### config.mk
export PLATFORM = asap7
export DESIGN_NAME = serial_adder
export DESIGN_NICKNAME = d
export VERILOG_FILES = /design/src/rtl/serial_adder.sv
export SDC_FILE = /design/constraint.sdc
export NUM_CORES = 1
export LEC_CHECK = 0
export ABC_AREA = 1
export BUFFER_PORTS_ARGS = -buffer_cell BUFx2_ASAP7_75t_R
export CAP_MARGIN = 20
export CORE_MARGIN = 3
export CORE_UTILIZATION = 55
export CORNER = WC
export DETAILED_ROUTE_END_ITERATION = 7
export PLACE_DENSITY = 0.79
export RECOVER_POWER = 25
export SKIP_LAST_GASP = 1
export SYNTH_ARGS = -nofsm -noshare
export SYNTH_HDL_FRONTEND = slang
export SYNTH_SLANG_ARGS = --single-unit
### constraint.sdc
# times in ps, capacitances in fF
create_clock -name clk -period 400 [get_ports clk]
set_input_delay 40 -clock clk [delete_from_list [all_inputs] [get_ports clk]]
set_output_delay 40 -clock clk [all_outputs]
set_load 10 [all_outputs]
### src/rtl/serial_adder.sv
// Bit-serial adder: {co,s} = a + b + c, one bit per clock, LSB first.
// A start accepted in IDLE loads the operands; WIDTH edges later s/co update
// and done pulses for one cycle. s/co hold the last completed result.
module serial_adder #(
    parameter int WIDTH = 4
) (
    input  logic             clk,
    input  logic             rst_n,
    input  logic             start,
    input  logic [WIDTH-1:0] a,
    input  logic [WIDTH-1:0] b,
    input  logic             c,
    output logic [WIDTH-1:0] s,
    output logic             co,
    output logic             busy,
    output logic             done
);

    localparam int            CW   = $clog2(WIDTH) + 1;
    localparam logic [CW-1:0] LAST = CW'(WIDTH - 1);

    typedef enum logic {
        IDLE  = 1'b0,
        SHIFT = 1'b1
    } state_t;

    state_t           state_q, state_d;
    logic [WIDTH-1:0] ra_q, ra_d;
    logic [WIDTH-1:0] rb_q, rb_d;
    logic [WIDTH-1:0] acc_q, acc_d;
    logic [WIDTH-1:0] s_q, s_d;
    logic [CW-1:0]    cnt_q, cnt_d;
    logic             cy_q, cy_d;
    logic             co_q, co_d;
    logic             busy_q, busy_d;
    logic             done_q, done_d;

    // Full-adder slice operating on the current LSBs.
    logic             sum_bit;
    logic             cy_nxt;
    logic [WIDTH-1:0] acc_shift;

    assign sum_bit   = ra_q[0] ^ rb_q[0] ^ cy_q;
    assign cy_nxt    = (ra_q[0] & rb_q[0]) | (cy_q & (ra_q[0] ^ rb_q[0]));
    // Shift right with the new sum bit entering at the MSB.
    assign acc_shift = WIDTH'({sum_bit, acc_q} >> 1);

    // Next-state and datapath: load on accept, shift while in SHIFT.
    always_comb begin
        state_d = state_q;
        ra_d    = ra_q;
        rb_d    = rb_q;
        acc_d   = acc_q;
        s_d     = s_q;
        cnt_d   = cnt_q;
        cy_d    = cy_q;
        co_d    = co_q;
        busy_d  = busy_q;
        done_d  = 1'b0;

        unique case (state_q)
            IDLE: begin
                if (start) begin
                    ra_d    = a;
                    rb_d    = b;
                    cy_d    = c;
                    cnt_d   = '0;
                    busy_d  = 1'b1;
                    state_d = SHIFT;
                end
            end
            SHIFT: begin
                ra_d  = ra_q >> 1;
                rb_d  = rb_q >> 1;
                cy_d  = cy_nxt;
                acc_d = acc_shift;
                cnt_d = cnt_q + CW'(1);
                if (cnt_q == LAST) begin
                    s_d     = acc_shift;
                    co_d    = cy_nxt;
                    done_d  = 1'b1;
                    busy_d  = 1'b0;
                    state_d = IDLE;
                end
            end
            default: state_d = IDLE;
        endcase
    end

    // State and datapath registers; reset aborts any operation in flight.
    always_ff @(posedge clk or negedge rst_n) begin
        if (!rst_n) begin
            state_q <= IDLE;
            ra_q    <= '0;
            rb_q    <= '0;
            acc_q   <= '0;
            s_q     <= '0;
            cnt_q   <= '0;
            cy_q    <= 1'b0;
            co_q    <= 1'b0;
            busy_q  <= 1'b0;
            done_q  <= 1'b0;
        end else begin
            state_q <= state_d;
            ra_q    <= ra_d;
            rb_q    <= rb_d;
            acc_q   <= acc_d;
            s_q     <= s_d;
            cnt_q   <= cnt_d;
            cy_q    <= cy_d;
            co_q    <= co_d;
            busy_q  <= busy_d;
            done_q  <= done_d;
        end
    end

    assign s    = s_q;
    assign co   = co_q;
    assign busy = busy_q;
    assign done = done_q;

endmodule

# After elaboration in Yosys (flattened, before gate mapping)
# Index checks and enable logic that the tools add are counted.
[op_classes] addsub=1 multipliers=0 n_div=0 magnitude_cmp=0 eq_ne=3 shift=0 muxes=16 bitwise=6 n_reduce_logical=2
[ops] op="$pmux W4 S2" n=2
[ops] op="$mux W4" n=2
[ops] op="$mux W1" n=7
[ops] op="$pmux W1 S2" n=3
[ops] op="$pmux W3 S2" n=1
[ops] op="$reduce_and A2 Y1" n=2
[ops] op="$add A3 B1 Y3 const B" n=1
[ops] op="$eq A3 B2 Y1 const B" n=1
[ops] op="$mux W3" n=1
[ops] op="$and A1 B1 Y1" n=2
[ops] op="$ne A2 B1 Y1 const B" n=1
[ops] op="$ne A2 B2 Y1 const B" n=1
[ops] op="$xor A1 B1 Y1" n=2
[ops] op="$not A1 Y1" n=1
[ops] op="$or A1 B1 Y1" n=1
[totals] reg_bits=24 latch_bits=0 ramBits=0 romBits=0 in_bits=12 out_inout_bits=7 wordCells=38 memories=0

# Depth between registers and ports, before layout
# Gate-level depths: netlist (run 1).
[logic_depth] ltp_word=4 depth_mapped=5 ltp_nobuf=5

# Worst setup path before layout (run 1)
# OpenSTA, ideal clock, no wires.
[synth_timing] kind="reg-to-reg" start="register rb_q[0]" end="register acc_q[3]" setup_ps=34.6 arrival_ps=274.2 t_required_ps=365.4 setup_slack_ps=91.2 path_stages_with_launch=5 n_path_buf=0 synth_period_minus_slack_ps=308.8 cell_sequence="DFFASRHQNx1 > INVx1 > FAx1 > NOR2x1 > AO21x1"
[synth_between] elab_chain_len=2
[synth_rtl] element="start: declaration" line_no="29" source="logic [WIDTH-1:0] rb_q, rb_d;"
[synth_rtl] element="start signal: assignment" line_no="106" source="rb_q <= rb_d;"
[synth_rtl] element="$xor A1 B1 Y1 (2 in series)" line_no="43" source="assign sum_bit = ra_q[0] ^ rb_q[0] ^ cy_q;"
[synth_rtl] element="end signal: assignment" line_no="96" source="acc_q <= '0;"
[synth_rtl] element="end signal: assignment" line_no="107" source="acc_q <= acc_d;"
[synth_rtl] element="end: declaration" line_no="30" source="logic [WIDTH-1:0] acc_q, acc_d;"
# No other way between the ends.
# A chain may end at the register's enable or synchronous reset.

# Final worst setup path (run 1)
# Ends and elaborated chain as after synthesis.

==> results of run 1 <==
cells in the final DEF (no fill, tap or decap):
master / count
AOI21x1: 7
INVx1: 19
OA21x2: 2
NAND2x1: 3
FAx1: 1
NOR2x1: 11
AO22x1: 2
NOR2x2: 2
AND2x2: 4
TIEHIx1: 23
INVx2: 1
BUFx2: 32
AND2x4: 1
OAI21x1: 19
INVx4: 1
DFFASRHQNx1: 23
AO21x1: 4
NAND2x2: 3
cell type report:
class	count	area (sq um)	area share, %
well taps	38	1.11	5.37
repair buffers	28	2.04	9.89
inverters	21	0.977	4.73
multi-input cells	59	6.50	31.5
flip-flops and latches	23	8.72	42.2
tie cells	23	1.01	4.87
clock buffers	4	0.292	1.41
per-stage QoR:
stage	area (sq um)	util, %	hold WS [ps]
4_1_cts	20.6	73.8	6.08
3_3_place_gp	19.8	70.7	73.6
2_1_floorplan	17.7	-	11.8
5_1_grt	20.6	73.8	6.31
3_5_place_dp	19.8	70.7	73.4
6_report	20.6	73.8	4.09
metal layers:
layer  GRT usage, %  vias to the layer above  part of all wire [%]
M7                0                        -                     0
M1                -                      408                     -
M4             1.95                       10                    12
M5             1.01                        0                   4.2
M3             5.24                       46                    46
M2             5.65                      587                    38
M6                0                        0                     0
worst reg2reg max path: stages (launching register included):
cell         delay, ps
DFFASRHQNx1        109
INVx1               32
FAx1               110
NOR2x1              25
AO21x1              29
sequential cells by signal, summed over array words and instances, names as in the netlist:
name,count
cy_q,1
done,1
co,1
rb_q,4
cnt_q,3
acc_q,3
busy,1
ra_q,4
s,4
state_q,1
power breakdown:
part | leakage, nW | internal [mW] | switching [mW]
Combinational | 125 | 0.0474 | 0.0933
Sequential | 49.7 | 0.0796 | 0.0143
Clock | 3.77 | 0.00795 | 0.0153
Total | 178 | 0.135 | 0.123
cell families (layout without fill, tap and decap cells):
kind of cell | Yosys count | after routing
other | 1 | 23
AOI/OAI and AO/OA | 34 | 34
DFF | 23 | 23
adders and majority gates | 1 | 1
buffers and inverters | 23 | 53
and+or+nand+nor | 24 | 24
worst min path at each step:
| stage | start | endpoint | slack, ps |
|---|---|---|---|
| 2_1_floorplan | rst_n | acc_q[1] | 12 |
| 3_3_place_gp | rst_n | done | 74 |
| 3_5_place_dp | rst_n | co | 73 |
| 4_1_cts | rst_n | s[1] | 6 |
| 5_1_grt | rst_n | s[1] | 6 |
| 6_report | rst_n | s[1] | 4 |
==> impl_metrics.yaml, run 1 <==
drt:
  num_vias: 1051
  drt_iter0_markers: 15
  via_per_inst: 5.36
  detail_route.wl_per_cell_um: 1.47
  wirelength_m2_um: 108
  drt.antenna.violating_nets: 0
  firstDrtPassIters: 2
  wl_m4_um: 34
  wirelength_um: 288
  drc: 0
  m3_length_um: 133
place:
  io_buffers: 18
  dp_slack_ps: 76.3
  dp_cells: 184
  place.gp.congestion: 0.481
  dp_hpwl_um: 233
clocking:
  cts_buffer_depth: 2
  cts_hold_buf: 8
  clockRootBuffer: "BUFx2"
  clk_pin_slew_ps: 60
  clk_latency_ps: 71
  htreeDepth: 1
  cts_resized: 0
  cts_setup_buffers: 0
  clkSinkCount: 23
  cts_buffers: 3
  cts_tree: "done"
floorplan:
  design.core.area_sq_um: 28.0
  die-area_sq_um: 133
  initial_core_util_pct: 59.9
  die_x_um: 11.5
  die_h_um: 11.5
  num_rows: 19
  pin_count: 19
critical_path:
  required_ps: 450
  endpoint: "acc_q[3]"
  crit_family: "adder cells"
  max_stage_delay_ps: 110
  worst-path-buf-inv: 1
  crit_start: "rb_q[0]"
  critPathLaunchType: "flip-flop"
  worstPathMaxFanout: 2
  crit_type: "reg -> reg"
  end_kind: "flip-flop"
  worstPathCellList: "INVx1 > FAx1 > NOR2x1 > AO21x1"
  cp_data_arrival_time_ps: 374
  rr_endpoint: "acc_q[3]"
  r2r_start: "rb_q[0]"
  r2r_slack_ps: 76
  cp_slowest_cell: "FAx1"
  crit_cells: 4
  ff2ff_path_depth: 4
sta:
  worst_pin_slew_ps: 149
  layout_setup_ws_ps: 76.2
  rsz0062_at_grt: "no"
  timing.fmax_ghz: 3.09
  drv_slew: 0
  skew_ps: 7.85
  period_share_pct: 80.9
  finalSetupViolCount: 0
  finalHoldViolations: 0
  slew_headroom_pct: 53.5
  period_needed_ps: 324
  setup-tns-final_ps: 0
yosys:
  avgSynthCellArea_sq_um: 0.158
  ys.warnings.count: 1
  netlist.area_leader.share_pct: 52.0
  synth_common_cells: "DFFASRHQNx1 (23), INVx1 (19), OAI21x1 (19)"
  async_flop_share_pct: 100
  ys.flop_type: "DFFASRHQNx1"
  synth_fa_ha_area_share_pct: 1.22
  netlist-cell-type-count: 18
  synth-xor-area-share_pct: 0
  ys_seq_area_share_pct: 52.0
  ys_ff_latch: 23
  yosysTopAreaCell: "DFFASRHQNx1"
  synth_simple_gate_area_share_pct: 14.6
  synth_area_leaders: "DFFASRHQNx1 (52%), OAI21x1 (13%), NOR2x1 (5.7%)"
  synth_comb_area_leader: "compound AO/OA/AOI/OAI gates"
  syn_area_sq_um: 16.8
  synth-compound-area-share_pct: 23.0
  syn-instance-count: 106
  synth_most_common_cell: "DFFASRHQNx1"
global_routing:
  grt_first_pass_wirelength_um: 493
  grt_pass1_vias: 1064
  grt-ovfl-total: 0
  grt_usage_pct: 2.82
  grt_max_degree: 24
pwr:
  powerDensity_mw_per_mm2: 12500
  peakVddDrop_uv: 7200
  power_mw: 0.258
  leakage_nw: 178
run:
  drv_cap: 0
final_layout:
  drive_gt1_share_pct: 29.1
  antenna_cells: 0
  syn2layout_area_growth_pct: 23.1
  layout.nets: 172
  stdcell_count: 196
  fillCellCount: 159
worst_hold_path:
  hold_path_class: "in -> async"
status:
  status: "completed"
(Power assumes the default switching activity.)
==> inputs of run 2 (changes only) <==
--- a/config.mk
+++ b/config.mk
@@ -8,11 +8,12 @@
 export ABC_AREA = 1
 export BUFFER_PORTS_ARGS = -buffer_cell BUFx2_ASAP7_75t_R
 export CAP_MARGIN = 20
+export CORE_ASPECT_RATIO = 0.5
 export CORE_MARGIN = 3
-export CORE_UTILIZATION = 55
+export CORE_UTILIZATION = 51
 export CORNER = WC
 export DETAILED_ROUTE_END_ITERATION = 7
-export PLACE_DENSITY = 0.79
+export PLACE_DENSITY = 0.77
 export RECOVER_POWER = 25
 export SKIP_LAST_GASP = 1
 export SYNTH_ARGS = -nofsm -noshare
==> constraint.sdc (replaced) <==
# times in ps, capacitances in fF
create_clock -name clk -period 270 [get_ports clk]
set_input_delay 27 -clock clk [delete_from_list [all_inputs] [get_ports clk]]
set_output_delay 27 -clock clk [all_outputs]
set_load 10 [all_outputs]
==> impl_metrics.yaml, run 2 (synthesized netlist as in run 1, its figures left out) <==
drt:
  drt.antenna.violating_nets: 0
  firstDrtPassIters: 2
  m3_length_um: 161
  wl_m4_um: 38
  drc: 0
  wirelength_m2_um: 119
  top_layer_used: "M5"
  wirelength_um: 344
  num_vias: 1165
  drt_iter0_markers: 18
  detail_route.wl_per_cell_um: 1.61
  via_per_inst: 5.44
critical_path:
  worstPathCellList: "INVx2 > FAx1 > BUFx3 > NOR2x1 > AO21x1"
  r2r_slack_ps: -45
  end_kind: "flip-flop"
  critPathLaunchType: "flip-flop"
  ff2ff_path_depth: 5
  required_ps: 317
  max_stage_delay_ps: 104
  crit_family: "flip-flops"
  cp_slowest_cell: "DFFASRHQNx1"
  crit_type: "reg -> reg"
  worst-path-buf-inv: 2
  worstPathMaxFanout: 2
  rr_endpoint: "acc_q[3]"
  r2r_start: "cy_q"
  cp_data_arrival_time_ps: 361
status:
  failed_checks: "negative setup slack"
  status: "finished with violations"
clocking:
  clk_latency_ps: 71
  cts_tree: "done"
  clockRootBuffer: "BUFx2"
  cts_buffers: 3
  htreeDepth: 1
  clkSinkCount: 23
  clk_pin_slew_ps: 53
  cts_buffer_depth: 2
place:
  dp_slack_ps: -43.8
  io_buffers: 18
  place.gp.congestion: 0.524
  dp_hpwl_um: 233
pwr:
  power_mw: 0.495
  peakVddDrop_uv: 5320
  leakage_nw: 282
  powerDensity_mw_per_mm2: 20300
run:
  drv_cap: 0
global_routing:
  grt_usage_pct: 2.90
  grt_max_degree: 24
  grt_first_pass_wirelength_um: 524
  grt_pass1_vias: 1100
  grt-ovfl-total: 0
final_layout:
  layout.nets: 200
  syn2layout_area_growth_pct: 45.5
  fillCellCount: 149
  final_common_cell: "BUFx2"
  layout.cells.most_common_list: "BUFx2 (43), DFFASRHQNx1 (23), TIEHIx1 (23)"
  drive_gt1_share_pct: 46.8
  antenna_cells: 0
worst_hold_path:
  hold_depth: 4
  worstHoldStart: "a[1]"
  worstHoldEndpoint: "ra_q[1]"
  hold_path_class: "in -> reg"
floorplan:
  die_x_um: 14.1
  die_h_um: 10.1
  initial_core_util_pct: 55.1
  die-area_sq_um: 142
  num_rows: 14
  design.core.area_sq_um: 30.4
  pin_count: 19
sta:
  period_needed_ps: 315
  drv_slew: 0
  skew_ps: 7.45
  finalHoldViolations: 0
  slew_headroom_pct: 51.5
  timing.fmax_ghz: 3.18
  period_share_pct: 116
  finalSetupViolCount: 17
  worst_pin_slew_ps: 155
  layout_setup_ws_ps: -44.5
  rsz0062_at_grt: "yes"
-- run 2: changes by cell type in the layout (fill, tap and decap cells not counted), moves of 5 or more --
cell | previous run | this run
BUFx2 | 32 | 43
BUFx6f | 0 | 8
NOR2x2 | 2 | 7
NOR2x1 | 11 | 6
INVx2 | 1 | 9
INVx1 | 19 | 11
-- run 2: tightest hold or removal path, delay by kind of cell --
kind / cells / cell delay (ps)
buffers and inverters: 2 / 50
AOI/OAI and AO/OA: 2 / 28
-- run 2: worst max path at each step --
stage	from	endpoint	slack [ps]	depth (start not counted)
floorplan	ra_q[0]	acc_q[3]	-34	4
global placement	ra_q[0]	acc_q[3]	-32	4
detailed placement	rb_q[0]	acc_q[3]	-44	4
CTS	ra_q[0]	acc_q[3]	-32	5
global route	cy_q	acc_q[3]	-55	5
finish	cy_q	acc_q[3]	-45	5
-- run 2: through the flow --
step                util [%]  instance area (sq um)  hold slack (ps)  std cells  TNS [ps]
floorplan                  -                   17.7            -1.25        128     -48.5
global placement        65.8                   20.0             60.2        180     -66.2
detailed placement      65.8                   20.0             60.6        180     -97.7
CTS                     72.0                   21.9             3.98        199     -45.9
global route            80.2                   24.4           -0.462        214      -393
finish                  80.2                   24.4             3.38        214      -164
-- run 2: layer usage --
layer | vias up | global-route usage, %
M5 | 0 | 1.40
M6 | 0 | 0
M7 | - | 0
M2 | 640 | 5.91
M3 | 50 | 5.33
M1 | 465 | -
M4 | 10 | 1.60
-- run 2: power by group --
group / internal [mW] / leakage [nW] / switching, mW
Clock: 0.0118 / 3.77 / 0.0219
Sequential: 0.118 / 49.7 / 0.0238
Combinational: 0.147 / 229 / 0.171
-- run 2: what timing repair did --
action,CTS,global route
setup buffers,5,14
endpoints found under the hold margin,30,1
hold buffers,9,1
resized for setup,20,31
pin swaps,3,8
cloned,1,0
endpoints found under the setup margin,17,21
-- run 2: layout make-up --
cell class | instances | area, sq um | share of cell area [%]
sequential | 23 | 8.72 | 35.7
multi-input combinational | 60 | 7.00 | 28.7
timing repair buffer | 55 | 5.41 | 22.2
inverter | 21 | 1.15 | 4.72
tie | 23 | 1.01 | 4.12
tap | 28 | 0.816 | 3.35
clock buffer | 4 | 0.292 | 1.20
==> inputs of run 3 (changes only) <==
--- a/config.mk
+++ b/config.mk
@@ -13,7 +13,7 @@
 export CORE_UTILIZATION = 51
 export CORNER = WC
 export DETAILED_ROUTE_END_ITERATION = 7
-export PLACE_DENSITY = 0.77
+export PLACE_DENSITY_LB_ADDON = 0.2
 export RECOVER_POWER = 25
 export SKIP_LAST_GASP = 1
 export SYNTH_ARGS = -nofsm -noshare
==> constraint.sdc (replaced) <==
# times in ps, capacitances in fF
create_clock -name clk -period 270 [get_ports clk]
set_input_delay 13.5 -clock clk [delete_from_list [all_inputs] [get_ports clk]]
set_output_delay 13.5 -clock clk [all_outputs]
set_load 10 [all_outputs]
==> impl_metrics.yaml, run 3 (synthesized netlist as in run 1, its figures left out) <==
status:
  status: "finished with violations"
  failed_checks: "negative hold slack, negative setup slack"
critical_path:
  crit_type: "reg -> reg"
  max_stage_delay_ps: 104
  critPathLaunchType: "flip-flop"
  worstPathMaxFanout: 2
  end_kind: "flip-flop"
  required_ps: 317
  cp_data_arrival_time_ps: 351
  worstPathCellList: "INVx2 > FAx1 > BUFx3 > NOR2x1 > AO21x1"
  ff2ff_path_depth: 5
  cp_slowest_cell: "DFFASRHQNx1"
drt:
  drt.antenna.violating_nets: 0
  drc: 0
  wirelength_m2_um: 124
  num_vias: 1136
  detail_route.wl_per_cell_um: 1.49
  wirelength_um: 315
  firstDrtPassIters: 2
  drt_iter0_markers: 16
  via_per_inst: 5.38
  m3_length_um: 140
  wl_m4_um: 40
global_routing:
  grt-ovfl-total: 0
  grt_max_degree: 24
  grt_pass1_vias: 1007
  grt_first_pass_wirelength_um: 497
  grt_usage_pct: 2.75
clocking:
  clkSinkCount: 23
  clk_latency_ps: 71
  clockRootBuffer: "BUFx2"
  cts_buffers: 3
  clk_pin_slew_ps: 58
  cts_buffer_depth: 2
  cts_tree: "done"
  htreeDepth: 1
worst_hold_path:
  hold_path_class: "in -> async"
pwr:
  p_int_mw: 0.239
  power.share.combinational_pct: 60.4
  peakVddDrop_uv: 4540
  leakage_nw: 233
  p_switching_mw: 0.199
  powerDensity_mw_per_mm2: 19000
  pwr-share-clk_pct: 7.9
  power_frac_seq_pct: 31.7
  swShare_pct: 45.4
sta:
  slew_headroom_pct: 50.6
  timing.fmax_ghz: 3.28
  setup-tns-final_ps: -163
  finalHoldViolations: 2
  layout_setup_ws_ps: -34.7
  timing.hold.ws_ps: -1.14
  rsz0062_at_grt: "yes"
  drv_slew: 0
  period_needed_ps: 305
  period_share_pct: 113
  finalSetupViolCount: 12
  skew_ps: 6.10
  worst_pin_slew_ps: 158
floorplan:
  initial_core_util_pct: 55.1
  die-area_sq_um: 142
  die_h_um: 10.1
  num_rows: 14
  pin_count: 19
  die_x_um: 14.1
  design.core.area_sq_um: 30.4
final_layout:
  syn2layout_area_growth_pct: 37.4
  drive_gt1_share_pct: 40.4
  multi_input_area_sq_um: 6.71
  post-route-util_pct: 75.7
  layout.cells.most_common_list: "BUFx2 (44), DFFASRHQNx1 (23), TIEHIx1 (23)"
  antenna_cells: 0
  fillCellCount: 159
  final_common_cell: "BUFx2"
  stdcell_count: 211
  final-seq-area_sq_um: 8.72
  layout.nets: 197
place:
  io_buffers: 18
  place.gp.congestion: 0.516
  dp_cells: 181
  dp_hpwl_um: 220
run:
  drv_cap: 0
[run 3: power groups by stage]
stage	Clock [mW]	Combinational [mW]	Sequential, mW
floorplan	0	0.196	0.140
global placement	0	0.222	0.140
detailed placement	0	0.224	0.140
CTS	0.0353	0.244	0.138
global route	0.0370	0.277	0.141
finish	0.0346	0.264	0.139
[run 3: layout make-up]
type | instances | share of cell area [%]
Clock buffer | 4 | 1.27
Inverter | 21 | 4.49
Tie cell | 23 | 4.37
Timing Repair Buffer | 52 | 19.4
Multi-Input combinational cell | 60 | 29.1
Tap cell | 28 | 3.54
Sequential cell | 23 | 37.8
[run 3: repair_timing]
action	in CTS	in global routing
pin swaps	2	8
gates cloned	1	1
gates resized for setup	6	18
setup buffers	2	3
hold endpoints to repair	35	0
setup endpoints to repair	15	23
hold buffers	19	0
[run 3: path summary, 6_finish.rpt]
path	start	to	slack [ps]
setup / recovery	ra_q[0]	acc_q[3]	-35
hold / removal	rst_n	s[0]	-1
setup reg to reg	ra_q[0]	acc_q[3]	-35
hold reg to reg	acc_q[1]	s[0]	80
max in group asynchronous	rst_n	rb_q[3]	225
min in group clk	start	rb_q[1]	12
[run 3: critical path: cells and delay by family (launching register included)]
kind                       cells  cell delay, ps
adders and majority gates      1              81
and+or+nand+nor                1              14
buffers and inverters          2              58
AOI/OAI and AO/OA              1              23
DFF                            1             104
[run 3: layer usage]
metal	up-vias	share of wire (%)	track usage, %
M6	0	0	0
M5	0	3.2	0.698
M2	619	39	5.96
M7	-	0	0
M4	12	13	2.30
M1	459	-	-
M3	46	44	4.57
[run 3: stage by stage]
stage	hold slack (ps)	instance area (sq um)	setup WS (ps)	power [mW]
6_report	-1.14	23.0	-34.7	0.438
5_1_grt	3.76	23.0	-50.0	0.455
4_1_cts	0.252	22.2	-36.1	0.417
3_5_place_dp	48.4	20.1	-38.3	0.365
3_3_place_gp	47.9	20.1	-32.1	0.362
2_1_floorplan	-14.7	17.7	-33.7	0.335
